`src/rtl/serial_paralelo_lane_if.sv`:
```
// Serial lane receive bundle: bit-serial input toward the receiver, byte/valid/lock status back out.
interface serial_paralelo_lane_if;
    logic       data_paralelo_serial;
    logic [7:0] data_out;
    logic       valid_out;
    logic       active_serial_paralelo;

    modport master (
        output data_paralelo_serial,
        input  data_out,
        input  valid_out,
        input  active_serial_paralelo
    );

    modport slave (
        input  data_paralelo_serial,
        output data_out,
        output valid_out,
        output active_serial_paralelo
    );
endinterface

```
`src/rtl/serial_paralelo_lane.sv`:
```
// Per-lane serial-to-parallel receiver: bit-granular comma hunt, lock after BC_LOCK aligned commas,
// then one-cycle valid pulses for every non-comma byte.
module serial_paralelo_lane #(
    parameter logic [7:0]  COMMA   = 8'hBC,
    parameter int unsigned BC_LOCK = 4
) (
    input  logic                  clk_32f,
    input  logic                  reset,
    serial_paralelo_lane_if.slave lane
);

    localparam int unsigned BYTE_W = 8;
    localparam int unsigned CNT_W  = 3;
    localparam int unsigned BC_W   = 4;
    localparam logic [BC_W-1:0]  LOCK_CNT = BC_W'(BC_LOCK);
    localparam logic [CNT_W-1:0] LAST_BIT = CNT_W'(BYTE_W - 1);

    typedef enum logic [1:0] {
        SEARCH,
        ALIGN,
        ACTIVE
    } state_t;

    state_t              state_q, state_d;
    logic [BYTE_W-1:0]   sr_q;
    logic [CNT_W-1:0]    bit_cnt_q, bit_cnt_d;
    logic [BC_W-1:0]     bc_cnt_q, bc_cnt_d;
    logic [BYTE_W-1:0]   data_q, data_d;
    logic                valid_q, valid_d;
    logic                active_q, active_d;

    logic [BYTE_W-1:0]   window_c;
    logic                comma_c;
    logic                boundary_c;
    logic [BC_W-1:0]     bc_inc_c;

    // Byte completed by the bit arriving at this edge
    assign window_c   = {sr_q[BYTE_W-2:0], lane.data_paralelo_serial};
    assign comma_c    = (window_c == COMMA);
    assign boundary_c = (bit_cnt_q == LAST_BIT);
    assign bc_inc_c   = bc_cnt_q + BC_W'(1);

    always_comb begin
        state_d   = state_q;
        bit_cnt_d = bit_cnt_q + CNT_W'(1);
        bc_cnt_d  = bc_cnt_q;
        data_d    = data_q;
        valid_d   = 1'b0;
        active_d  = active_q;

        case (state_q)
            SEARCH: begin
                bit_cnt_d = bit_cnt_q;
                if (comma_c) begin
                    bit_cnt_d = '0;
                    bc_cnt_d  = BC_W'(1);
                    if (BC_LOCK == 1) begin
                        state_d  = ACTIVE;
                        active_d = 1'b1;
                    end else begin
                        state_d = ALIGN;
                    end
                end
            end

            ALIGN: begin
                if (boundary_c) begin
                    if (comma_c) begin
                        bc_cnt_d = bc_inc_c;
                        if (bc_inc_c == LOCK_CNT) begin
                            state_d  = ACTIVE;
                            active_d = 1'b1;
                        end
                    end else begin
                        // Misaligned byte drops the hunt; this byte is not rescanned
                        state_d  = SEARCH;
                        bc_cnt_d = '0;
                    end
                end
            end

            ACTIVE: begin
                // Alignment is frozen; commas are idle fill and never reach the output
                if (boundary_c && !comma_c) begin
                    data_d  = window_c;
                    valid_d = 1'b1;
                end
            end

            default: begin
                state_d = SEARCH;
            end
        endcase
    end

    always_ff @(posedge clk_32f) begin
        if (reset) begin
            state_q   <= SEARCH;
            sr_q      <= '0;
            bit_cnt_q <= '0;
            bc_cnt_q  <= '0;
            data_q    <= '0;
            valid_q   <= 1'b0;
            active_q  <= 1'b0;
        end else begin
            state_q   <= state_d;
            sr_q      <= window_c;
            bit_cnt_q <= bit_cnt_d;
            bc_cnt_q  <= bc_cnt_d;
            data_q    <= data_d;
            valid_q   <= valid_d;
            active_q  <= active_d;
        end
    end

    assign lane.data_out               = data_q;
    assign lane.valid_out              = valid_q;
    assign lane.active_serial_paralelo = active_q;

endmodule

```
`src/flat_wrapper.sv`:
```
// flat-port wrapper written by rule: the top's interface ports become plain ports
module serial_paralelo_lane_flat 
#(
    parameter logic [7:0]  COMMA   = 8'hBC,
    parameter int unsigned BC_LOCK = 4
)
  (clk_32f, reset, lane_data_paralelo_serial, lane_data_out, lane_valid_out, lane_active_serial_paralelo);
  serial_paralelo_lane_if lane_i ();
  input  logic clk_32f;
  input  logic reset;
  input wire logic [$bits(lane_i.data_paralelo_serial)-1:0] lane_data_paralelo_serial;
  output wire logic [$bits(lane_i.data_out)-1:0] lane_data_out;
  output wire logic [$bits(lane_i.valid_out)-1:0] lane_valid_out;
  output wire logic [$bits(lane_i.active_serial_paralelo)-1:0] lane_active_serial_paralelo;
  assign lane_i.data_paralelo_serial = lane_data_paralelo_serial;
  assign lane_data_out = lane_i.data_out;
  assign lane_valid_out = lane_i.valid_out;
  assign lane_active_serial_paralelo = lane_i.active_serial_paralelo;
  serial_paralelo_lane #(.COMMA(COMMA), .BC_LOCK(BC_LOCK)) u_core (.clk_32f(clk_32f), .reset(reset), .lane(lane_i));
endmodule
```
`config.mk`:
```
export PLATFORM = asap7
export DESIGN_NAME = serial_paralelo_lane_flat
export DESIGN_NICKNAME = d
export VERILOG_FILES = /design/src/rtl/serial_paralelo_lane_if.sv /design/src/rtl/serial_paralelo_lane.sv /design/src/flat_wrapper.sv
export SDC_FILE = /design/constraint.sdc
export NUM_CORES = 1
export LEC_CHECK = 0
export ABC_AREA = 1
export BUFFER_PORTS_ARGS = -buffer_cell BUFx2_ASAP7_75t_R
export CAP_MARGIN = 20
export CORE_MARGIN = 3
export CORE_UTILIZATION = 30
export CORNER = BC
export DETAILED_ROUTE_END_ITERATION = 10
export GPL_TIMING_DRIVEN = 0
export PLACE_DENSITY = 0.52
export SYNTH_ARGS = -nofsm -noshare
export SYNTH_HDL_FRONTEND = slang
export SYNTH_SLANG_ARGS = --single-unit
```
`constraint.sdc`:
```
# times in ps, capacitances in fF
create_clock -name clk_32f -period 191 [get_ports clk_32f]
set_input_delay 47.75 -clock clk_32f [delete_from_list [all_inputs] [get_ports clk_32f]]
set_output_delay 47.75 -clock clk_32f [all_outputs]
set_load 0.5 [all_outputs]
```
# ---- Word level (Yosys, flattened, before mapping)
# Index checks and enable logic that the tools add are counted.
dict set report totals {
  inputBits 3
  regBits 26
  output_inout_bits 10
}
dict set report classes {
  muxes 12
  reduce_logical 9
  add_sub_neg 2
  n_eq_ne 8
  bitwise 1
}
# op n
set ops {}
lappend ops {{$mux 4} 3}
lappend ops {{$eq 8x8->1 const B} 1}
lappend ops {{$mux 2} 4}
lappend ops {{$pmux 4 s2} 1}
lappend ops {{$reduce_and 4->1} 2}
lappend ops {{$mux 3} 2}
lappend ops {{$pmux 2 s3} 1}
lappend ops {{$add 4x1->4 const B} 1}
lappend ops {{$eq 4x3->1 const B} 1}
lappend ops {{$ne 2x1->1 const B} 2}
lappend ops {{$add 3x1->3 const B} 1}
lappend ops {{$eq 3x3->1 const B} 1}
lappend ops {{$ne 3x3->1 const B} 1}
lappend ops {{$reduce_and 3->1} 1}
lappend ops {{$eq 2x1->1 const B} 1}
lappend ops {{$eq 2x2->1 const B} 1}
lappend ops {{$logic_not 2->1} 1}
lappend ops {{$reduce_and 2->1} 1}
lappend ops {{$reduce_bool 2->1} 1}
lappend ops {{$reduce_or 2->1} 1}
lappend ops {{$logic_and 1x1->1} 1}
lappend ops {{$logic_not 1->1} 1}
lappend ops {{$mux 1} 1}
lappend ops {{$not 1->1} 1}

# ---- Logic depth before layout (Yosys ltp)
# Gate-level depths: netlist of run 1.
dict set report depth {
  word_depth 6
  depth_mapped 8
}

# ---- Worst setup path before layout of run 1
# Ideal clock, no wire load.
dict set report synth_path {
  kind {reg-to-reg}
  startpoint {register u_core.bit_cnt_q[0]}
  endpoint {register u_core.data_q[6] (netlist: u_core.lane.data_out[6])}
  n_path_buf 1
  stages_incl_launch_ff 8
  slack_ps 30.3
  arrival_time_ps 145.3
  setup_time_ps 15.4
  path_cell_list {DFFHQNx1 -> NOR2x2 -> NAND2x2 -> AO21x2 -> NOR2x2 -> BUFx12f -> AND2x4 -> NOR2x2}
}
dict set report synth_via {
  elab_chain_cells 3
}
# element line_no
set synth_lines {}
lappend synth_lines {{from (decl)} serial_paralelo_lane.sv:26} ;# logic [CNT_W-1:0] bit_cnt_q, bit_cnt_d;
lappend synth_lines {{from (signal assigned)} serial_paralelo_lane.sv:108} ;# bit_cnt_q <= bit_cnt_d;
lappend synth_lines {{$eq 3x3->1} serial_paralelo_lane.sv:40} ;# assign boundary_c = (bit_cnt_q == LAST_BIT);
lappend synth_lines {{$logic_and 1x1->1} serial_paralelo_lane.sv:84} ;# if (boundary_c && !comma_c) begin
lappend synth_lines {{$reduce_and 2->1 (no source line)} --}
lappend synth_lines {{to (signal assigned)} serial_paralelo_lane.sv:110} ;# data_q <= data_d;
lappend synth_lines {{to (decl)} serial_paralelo_lane.sv:28} ;# logic [BYTE_W-1:0] data_q, data_d;
# No other way between the ends.
# A chain may end at the register's enable or synchronous reset.

# ---- Worst setup path after layout of run 1
dict set report layout_path {
  startpoint {register u_core.sr_q[1]}
  endpoint {register u_core.data_q[2] (netlist: u_core.lane.data_out[2])}
}
dict set report layout_via {
  elab_chain_cells 4
}
# element line_no
set layout_lines {}
lappend layout_lines {{from (decl)} serial_paralelo_lane.sv:25} ;# logic [BYTE_W-1:0] sr_q;
lappend layout_lines {{from (signal assigned)} serial_paralelo_lane.sv:107} ;# sr_q <= window_c;
lappend layout_lines {{$eq 8x8->1} serial_paralelo_lane.sv:39} ;# assign comma_c = (window_c == COMMA);
lappend layout_lines {{$logic_not 1->1} serial_paralelo_lane.sv:84}
lappend layout_lines {{$logic_and 1x1->1} serial_paralelo_lane.sv:84}
lappend layout_lines {{$reduce_and 2->1 (no source line)} --}
# Several ways; a longest one is shown, not always the timed one.

==> results.sh, run 1 <==
export IMPL_nFillCells=336
export IMPL_reg2reg_from="u_core.sr_q[1]$_SDFF_PP0_"
export IMPL_outcome="finished clean"
export IMPL_yosysSeqAreaShare=0.365
export IMPL_yosysUniqueCellTypes=22
export IMPL_clk_latency_ps=37
export IMPL_grt_pass1_wl_um=547
export IMPL_start_util=0.321
export IMPL_clockPowerShare=0.269
export IMPL_grt_overflow_total=0
export IMPL_clockBufferDepth=2
export IMPL_power_density_mw_per_mm2=12700
export IMPL_drv_slew=0
export IMPL_syn_area_um2=20.7
export IMPL_fp_row_count=29
export IMPL_finalSetupViolations=0
export IMPL_grt_pass1_vias=1204
export IMPL_firstDrtPassIters=2
export IMPL_hold_buffers=0
export IMPL_die_area_um2=205
export IMPL_cts_root_buffer="BUFx2"
export IMPL_fmax_ghz=5.90
export IMPL_p_leak_nw=14.5
export IMPL_viasPerCell=4.87
export IMPL_worst_pin_slew_ps=45.4
export IMPL_cts_buffers=3
export IMPL_port_buffers=12
export IMPL_maxCapViolCount=0
export IMPL_skew_ps=2.85
export IMPL_fin_crit_ps=169
export IMPL_syn_inst=164
export IMPL_synth_fp_nets=167
export IMPL_synthFlopType="DFFHQNx1"
export IMPL_layout_commonest_cell="DFFHQNx1"
export IMPL_criticalPathCategory="flip-flop to flip-flop"
export IMPL_drive_gt1_frac=0.369
export IMPL_slew_headroom=0.858
export IMPL_cts_tree="built"
export IMPL_finish_instance_area_um2=23.5
export IMPL_start_kind="flip-flop"
export IMPL_finalSetupTns_ps=0
export IMPL_net_switching_power_mw=0.0699
export IMPL_ios=13
export IMPL_drt_wl_total_um=321
export IMPL_hold_path_class="primary input to flip-flop"
export IMPL_area_delta_synth_final_pct=13.4
export IMPL_worstSetupEndpointType="flip-flop"
export IMPL_grt_setup_unrepaired="false"
export IMPL_dp_hpwl_um=274
export IMPL_placed_area_um2=23.3
export IMPL_critPathMaxFanout=10
export IMPL_drt_iter0_drc=49
export IMPL_r2r_end="u_core.lane.data_out[2]$_SDFFE_PP0P_"
export IMPL_hp_start="reset"
export IMPL_period_share=0.887
export IMPL_ys_ff_latch=26
export IMPL_grt_max_degree=14
export IMPL_core_area_um2=64.7
export IMPL_n_antenna_cell=0
export IMPL_wire_per_inst_um=1.35
export IMPL_whs_path_depth=2
export IMPL_die_y_um=14.3
export IMPL_num_vias=1155
export IMPL_peakVddDrop_uv=3210
export IMPL_globalplace_congestion=0.490
export IMPL_hold_viol_final=0
export IMPL_ant_nets=0
export IMPL_syn_avg_cell_area_um2=0.127
export IMPL_clkTransAtPathRegs_ps=31
export IMPL_combPwrFrac=0.040
export IMPL_yosysWarningCount=1
export IMPL_swShare=0.233
export IMPL_die_width_um=14.3
export IMPL_ctsResizeCount=0
export IMPL_p_int_mw=0.230
export IMPL_r2r_worst_path_cells=8
export IMPL_synthArstFlopShare=0
export IMPL_hold_end="u_core.sr_q[1]$_SDFF_PP0_"
export IMPL_final_cell_mix="26 x DFFHQNx1, 22 x INVx1, 21 x NOR2x1"
export IMPL_htree_num_levels=1
export IMPL_nets=184
export IMPL_cp_arrival_ps=198
export IMPL_critPathRequiredTime_ps=220
export IMPL_grt_usage=0.0201
export IMPL_seqPwrFrac=0.691
export IMPL_r2r_slack_ps=22
export IMPL_cts_setup_buffers=0
export IMPL_utilization=0.364
export IMPL_drc=0
export IMPL_cts_sinks=26
## state kept, by name, summed over array words and instances, names as in the netlist
signal	cells
u_core.lane.data_out	8
u_core.sr_q	7
u_core.bc_cnt_q	4
u_core.bit_cnt_q	3
u_core.state_q	2
u_core.lane.active_serial_paralelo	1
u_core.lane.valid_out	1
## layer usage
metal	GRT usage	routed length, µm	vias up
M2	0.0454	150	599
M6	0	0	0
M5	0.00346	3	0
M1	-	-	522
M4	0.0114	19	5
M7	0	0	-
M3	0.0374	148	29
## critical path, cell delays in order (launching register included)
cell and delay, ps:
DFFHQNx1 54, INVx2 8, NAND2x1 9, NOR2x1 14, AO21x2 21, NOR2x2 15, BUFx12f 19, OAI21x1 10
NOR2x2 8
## Yosys cell counts, types with 3 or more instances
library cell	number	area [µm²]
AND2x2	11	0.962
AND3x1	3	0.262
AO21x1	5	0.437
AOI21x1	8	0.933
DFFHQNx1	26	7.58
INVx1	22	0.962
INVx2	10	0.583
NAND2x1	12	1.05
NAND2x2	5	0.729
NOR2x1	21	1.84
NOR2x2	12	1.75
OA21x2	3	0.306
OAI21x1	13	1.52
## power by group through the flow
| stage | sequential (mW) | combinational, mW | clock, mW |
|---|---|---|---|
| detailed placement | 0.215 | 0.0121 | 0 |
| global route | 0.208 | 0.0128 | 0.0889 |
| finish | 0.207 | 0.0120 | 0.0807 |
| CTS | 0.207 | 0.0122 | 0.0830 |
| floorplan | 0.215 | 0.00943 | 0 |
| global placement | 0.215 | 0.0121 | 0 |
## final cells by class
type,instances,area [µm²],area share
repair buffers,12,0.875,0.0372
flip-flops and latches,26,7.58,0.322
inverters,33,1.62,0.0688
plain buffers,3,0.408,0.0173
clock buffers,3,0.219,0.00929
well taps,58,1.69,0.0719
multi-input cells,102,11.1,0.473
## logic make-up (layout without fill, tap and decap cells)
logic type | Yosys count | after routing | share of synthesized area
buffers and inverters | 36 | 51 | 0.0977
XOR/XNOR | 3 | 3 | 0.0232
AO/OA/AOI/OAI | 30 | 30 | 0.159
flip-flops | 26 | 26 | 0.365
AND/OR/NAND/NOR | 69 | 69 | 0.355
## worst max path at each step
stage | from | end | slack, ps | cells past startpoint
2_1_floorplan | u_core.bit_cnt_q[0]$_SDFFE_PP0P_ | u_core.lane.data_out[6]$_SDFFE_PP0P_ | 30 | 7
6_report | u_core.sr_q[1]$_SDFF_PP0_ | u_core.lane.data_out[2]$_SDFFE_PP0P_ | 22 | 8
4_1_cts | u_core.sr_q[1]$_SDFF_PP0_ | u_core.lane.data_out[4]$_SDFFE_PP0P_ | 21 | 8
3_5_place_dp | lane_data_paralelo_serial | u_core.lane.data_out[4]$_SDFFE_PP0P_ | 9 | 9
3_3_place_gp | lane_data_paralelo_serial | u_core.lane.data_out[4]$_SDFFE_PP0P_ | 10 | 9
5_1_grt | u_core.sr_q[1]$_SDFF_PP0_ | u_core.lane.data_out[2]$_SDFFE_PP0P_ | 11 | 8
## stage by stage
step | setup WS [ps] | power, mW | hold WS (ps) | cells
4_1_cts | 21.0 | 0.302 | 17.5 | 237
5_1_grt | 10.8 | 0.309 | 17.4 | 237
3_3_place_gp | 10.3 | 0.227 | 36.3 | 234
3_5_place_dp | 8.91 | 0.227 | 36.7 | 234
6_report | 21.6 | 0.300 | 17.9 | 237
2_1_floorplan | 30.3 | 0.224 | 35.4 | 164
No activity file was read; power rests on OpenSTA's default activity.
==> run 2: changes to the inputs <==
--- a/config.mk
+++ b/config.mk
@@ -12,4 +12,5 @@
 export CORE_UTILIZATION = 30
 export CORNER = BC
+export CTS_CLUSTER_DIAMETER = 20
 export DETAILED_ROUTE_END_ITERATION = 10
 export GPL_TIMING_DRIVEN = 0
==> constraint.sdc (replaced) <==
# times in ps, capacitances in fF
create_clock -name clk_32f -period 191 [get_ports clk_32f]
set_input_delay 28.65 -clock clk_32f [delete_from_list [all_inputs] [get_ports clk_32f]]
set_output_delay 28.65 -clock clk_32f [all_outputs]
set_load 0.5 [all_outputs]
==> run 2 against run 1 <==
Die area unchanged. Clock power about the same. Largest power group unchanged. Combinational power increased by 3%.
==> results.sh, run 2 (synthesis gave the netlist of run 1 again) <==
export IMPL_seqPwrFrac=0.690
export IMPL_hold_viol_final=0
export IMPL_drv_slew=0
export IMPL_num_vias=1160
export IMPL_grt_max_degree=14
export IMPL_worstSetupEndpointType="flip-flop"
export IMPL_grt_usage=0.0202
export IMPL_hold_buffers=1
export IMPL_clk_latency_ps=37
export IMPL_dp_hpwl_um=274
export IMPL_cts_setup_buffers=0
export IMPL_maxCapViolCount=0
export IMPL_drt_iter0_drc=42
export IMPL_fp_row_count=29
export IMPL_ant_nets=0
export IMPL_r2r_worst_path_cells=8
export IMPL_die_area_um2=205
export IMPL_clkTransAtPathRegs_ps=31
export IMPL_globalplace_congestion=0.490
export IMPL_ctsResizeCount=0
export IMPL_p_int_mw=0.230
export IMPL_finalSetupViolations=0
export IMPL_port_buffers=12
export IMPL_grt_overflow_total=0
export IMPL_criticalPathCategory="flip-flop to flip-flop"
export IMPL_finalSetupTns_ps=0
export IMPL_outcome="finished clean"
export IMPL_die_width_um=14.3
export IMPL_cts_root_buffer="BUFx2"
export IMPL_net_switching_power_mw=0.0700
export IMPL_power_density_mw_per_mm2=12700
export IMPL_core_area_um2=64.7
export IMPL_ios=13
export IMPL_period_share=0.888
export IMPL_start_util=0.321
export IMPL_swShare=0.233
export IMPL_grt_setup_unrepaired="false"
export IMPL_whs_path_depth=3
export IMPL_worst_hold_slack_ps=4.01
export IMPL_start_kind="flip-flop"
export IMPL_grt_pass1_vias=1209
export IMPL_fmax_ghz=5.90
export IMPL_worst_pin_slew_ps=45.4
export IMPL_fin_crit_ps=170
export IMPL_n_antenna_cell=0
export IMPL_largest_register_ffs=8
export IMPL_fin_total_pwr_mw=0.300
export IMPL_critPathRequiredTime_ps=219
export IMPL_clockPowerShare=0.269
export IMPL_combPwrFrac=0.041
export IMPL_layout_commonest_cell="DFFHQNx1"
export IMPL_skew_ps=3.02
export IMPL_htree_num_levels=1
export IMPL_grt_pass1_wl_um=549
export IMPL_slew_headroom=0.858
export IMPL_peakVddDrop_uv=3210
export IMPL_die_y_um=14.3
export IMPL_clockBufferDepth=2
export IMPL_hold_path_class="primary input to flip-flop"
export IMPL_cts_tree="built"
export IMPL_drive_gt1_frac=0.372
export IMPL_p_leak_nw=14.5
export IMPL_final_cell_mix="26 x DFFHQNx1, 22 x INVx1, 21 x NOR2x1"
export IMPL_wire_per_inst_um=1.36
export IMPL_critPathMaxFanout=10
export IMPL_drt_wl_total_um=323
export IMPL_drc=0
export IMPL_viasPerCell=4.87
export IMPL_nFillCells=336
export IMPL_firstDrtPassIters=2
export IMPL_cts_sinks=26
export IMPL_cp_arrival_ps=198
export IMPL_cts_buffers=3
export IMPL_nets=185
export IMPL_area_delta_synth_final_pct=13.8
==> run 2: cell count changes in the layout (fill, tap and decap cells not counted) <==
| cell | change |
|---|---|
| BUFx2 | +1 |
==> run 2: layout make-up <==
type	instances	area, µm²	share of cell area
clock buffer	3	0.219	0.00926
buffer	3	0.408	0.0173
sequential	26	7.58	0.321
inverter	33	1.62	0.0686
timing repair buffer	13	0.948	0.0401
tap	58	1.69	0.0716
multi-input combinational	102	11.1	0.472
==> run 2: path summary, 6_finish.rpt <==
check	start	endpoint	slack, ps
max	u_core.sr_q[1]$_SDFF_PP0_	u_core.lane.data_out[2]$_SDFFE_PP0P_	21
min	lane_data_paralelo_serial	u_core.sr_q[0]$_SDFF_PP0_	4
max reg2reg	u_core.sr_q[1]$_SDFF_PP0_	u_core.lane.data_out[2]$_SDFFE_PP0P_	21
min reg2reg	u_core.lane.active_serial_paralelo$_SDFFE_PP0P_	u_core.lane.active_serial_paralelo$_SDFFE_PP0P_	38
==> run 2: routing by layer <==
| layer | up-vias | share of wire | global-route usage | wire length, µm |
|---|---|---|---|---|
| M1 | 524 | - | - | - |
| M2 | 606 | 0.46 | 0.0454 | 150 |
| M3 | 25 | 0.46 | 0.0376 | 150 |
| M4 | 5 | 0.056 | 0.0114 | 18 |
| M5 | 0 | 0.0093 | 0.00346 | 3 |
| M6 | 0 | 0 | 0 | 0 |
| M7 | - | 0 | 0 | 0 |
==> run 2: power by group through the flow <==
stage	logic [mW]	registers, mW	clock network (mW)
6_report	0.0124	0.207	0.0807
3_3_place_gp	0.0121	0.215	0
2_1_floorplan	0.00943	0.215	0
3_5_place_dp	0.0121	0.215	0
4_1_cts	0.0126	0.207	0.0830
5_1_grt	0.0132	0.208	0.0889
==> run 2: worst max-delay path, cell delays in order, from the launching register on <==
cell      delay [ps]
DFFHQNx1          54
INVx2              8
NAND2x1            9
NOR2x1            14
AO21x2            21
NOR2x2            15
BUFx12f           19
OAI21x1           10
NOR2x2             8
==> run 2: metrics by stage <==
stage	cells	setup WS (ps)	instance area, µm²	utilization
floorplan	164	30.3	20.7	-
global placement	234	22.0	23.3	0.360
detailed placement	234	21.5	23.3	0.360
CTS	238	21.0	23.6	0.365
global route	238	10.8	23.6	0.365
finish	238	21.4	23.6	0.365
==> run 3: changes to the inputs <==
==> constraint.sdc (replaced) <==
# times in ps, capacitances in fF
create_clock -name clk_32f -period 191 [get_ports clk_32f]
set_input_delay 19.1 -clock clk_32f [delete_from_list [all_inputs] [get_ports clk_32f]]
set_output_delay 19.1 -clock clk_32f [all_outputs]
set_load 0.5 [all_outputs]
==> run 3 against run 2 <==
Sequential power is essentially flat. Non-clock buffer count rose by 1. Critical path depth did not move. Critical endpoint unchanged. Largest cell class unchanged.
==> results.sh, run 3 (synthesis gave the netlist of run 1 again) <==
export IMPL_grt_max_degree=14
export IMPL_fp_row_count=29
export IMPL_drive_gt1_frac=0.376
export IMPL_start_util=0.321
export IMPL_outcome="finished clean"
export IMPL_cts_buffers=3
export IMPL_cts_tree="built"
export IMPL_die_area_um2=205
export IMPL_die_y_um=14.3
export IMPL_finalSetupTns_ps=0
export IMPL_finish_instance_area_um2=23.7
export IMPL_peakVddDrop_uv=3220
export IMPL_worst_slack_ps=21.7
export IMPL_start_kind="flip-flop"
export IMPL_period_share=0.887
export IMPL_slowest_delay_ps=54
export IMPL_clk_latency_ps=37
export IMPL_grt_use_m4=0.0114
export IMPL_drt_iter0_drc=43
export IMPL_placed_cells=234
export IMPL_skew_ps=2.81
export IMPL_cp_common_cell="NOR2x2"
export IMPL_ios=13
export IMPL_num_vias=1160
export IMPL_critPathSlowestCell="DFFHQNx1"
export IMPL_globalplace_congestion=0.490
export IMPL_finalSetupViolations=0
export IMPL_crit_family="flip-flops"
export IMPL_largest_register_ffs=8
export IMPL_area_delta_synth_final_pct=14.1
export IMPL_cp_arrival_ps=198
export IMPL_grt_pass1_wl_um=549
export IMPL_cts_sinks=26
export IMPL_placed_area_um2=23.3
export IMPL_hold_viol_final=0
export IMPL_grt_setup_unrepaired="false"
export IMPL_fin_crit_ps=169
export IMPL_power_density_mw_per_mm2=12700
export IMPL_p_leak_nw=14.6
export IMPL_critPathLaunch="u_core.sr_q[1]$_SDFF_PP0_"
export IMPL_criticalPathCategory="flip-flop to flip-flop"
export IMPL_cts_root_buffer="BUFx2"
export IMPL_nFillCells=335
export IMPL_grt_pass1_vias=1216
export IMPL_crit_chain="INVx2, NAND2x1, NOR2x1, AO21x2, NOR2x2, BUFx12f, OAI21x1, NOR2x2"
export IMPL_worst_pin_slew_ps=45.3
export IMPL_n_antenna_cell=0
export IMPL_clkTransAtPathRegs_ps=31
export IMPL_dpl_worst_slack_ps=21.5
export IMPL_gr_usage_m3=0.0376
export IMPL_core_area_um2=64.7
export IMPL_slew_headroom=0.858
export IMPL_drv_slew=0
export IMPL_drt_wl_total_um=322
export IMPL_grt_overflow_total=0
export IMPL_wire_per_inst_um=1.35
export IMPL_hp_start="reset"
export IMPL_grtUsagem2=0.0454
export IMPL_final_cell_mix="26 x DFFHQNx1, 22 x INVx1, 21 x NOR2x1"
export IMPL_critPathMaxFanout=10
export IMPL_drc=0
export IMPL_clockBufferDepth=2
export IMPL_hold_path_class="primary input to flip-flop"
export IMPL_nets=186
export IMPL_grt_most_used_layer="M2"
export IMPL_htree_num_levels=1
export IMPL_die_width_um=14.3
export IMPL_fmax_ghz=5.91
export IMPL_viasPerCell=4.85
export IMPL_cp_num_buf_inv=2
export IMPL_worstSetupEndpointType="flip-flop"
export IMPL_layout_cells_non_filler=239
export IMPL_ant_nets=0
export IMPL_layout_commonest_cell="DFFHQNx1"
export IMPL_grt_usage=0.0202
export IMPL_critPathRequiredTime_ps=220
export IMPL_maxCapViolCount=0
export IMPL_reg2reg_from="u_core.sr_q[1]$_SDFF_PP0_"
export IMPL_dp_hpwl_um=274
export IMPL_cts_setup_buffers=0
export IMPL_firstDrtPassIters=2
export IMPL_port_buffers=12
## run 3: cell types whose count changed in the layout (fill, tap and decap cells not counted), sizes merged
cell and delta:
BUF +1
## run 3: path summary, 6_finish.rpt
kind	cells after the start	slack, ps	to
setup reg to reg	8	22	u_core.lane.data_out[2]$_SDFFE_PP0P_
setup / recovery	8	22	u_core.lane.data_out[2]$_SDFFE_PP0P_
hold / removal	3	0.6	u_core.sr_q[1]$_SDFF_PP0_
hold reg to reg	1	38	u_core.lane.active_serial_paralelo$_SDFFE_PP0P_
## run 3: layer usage
metal / vias to the layer above / part of all wire / wire length, µm
M1: 526 / - / -
M2: 604 / 0.46 / 149
M3: 25 / 0.47 / 150
M4: 5 / 0.059 / 19
M5: 0 / 0.0093 / 3
M6: 0 / 0 / 0
M7: - / 0 / 0
## run 3: metrics by stage
stage / hold slack, ps / util / power (mW)
2_1_floorplan: 14.3 / - / 0.224
3_3_place_gp: 31.0 / 0.360 / 0.227
3_5_place_dp: 31.7 / 0.360 / 0.227
4_1_cts: 0.0861 / 0.366 / 0.303
5_1_grt: 0.389 / 0.366 / 0.310
6_report: 0.644 / 0.366 / 0.301
## run 3: what timing repair did
item,4_1_cts,5_1_grt
hold buffers,2,0
resized for setup,0,0
endpoints found under the hold margin,2,0
## run 3: layout make-up
class	count	area, µm²	area share
plain buffers	3	0.408	0.0172
clock buffers	3	0.219	0.00924
inverters	33	1.62	0.0683
multi-input cells	102	11.1	0.470
flip-flops and latches	26	7.58	0.320
well taps	58	1.69	0.0714
repair buffers	14	1.02	0.0431
## run 3: where the power goes
group          total, mW  internal, mW  switching [mW]  leakage (nW)
clock             0.0808        0.0217          0.0591         0.130
combinational     0.0129       0.00395         0.00891          10.2
sequential         0.207         0.205         0.00219          4.28
total              0.301         0.231          0.0702          14.6
## run 3: worst reg2reg max path: cells and delay by family (launching register included)
family / cells / stage delay, ps
buffers and inverters: 2 / 28
and+or+nand+nor: 4 / 46
AOI/OAI and AO/OA: 2 / 33
DFF: 1 / 54
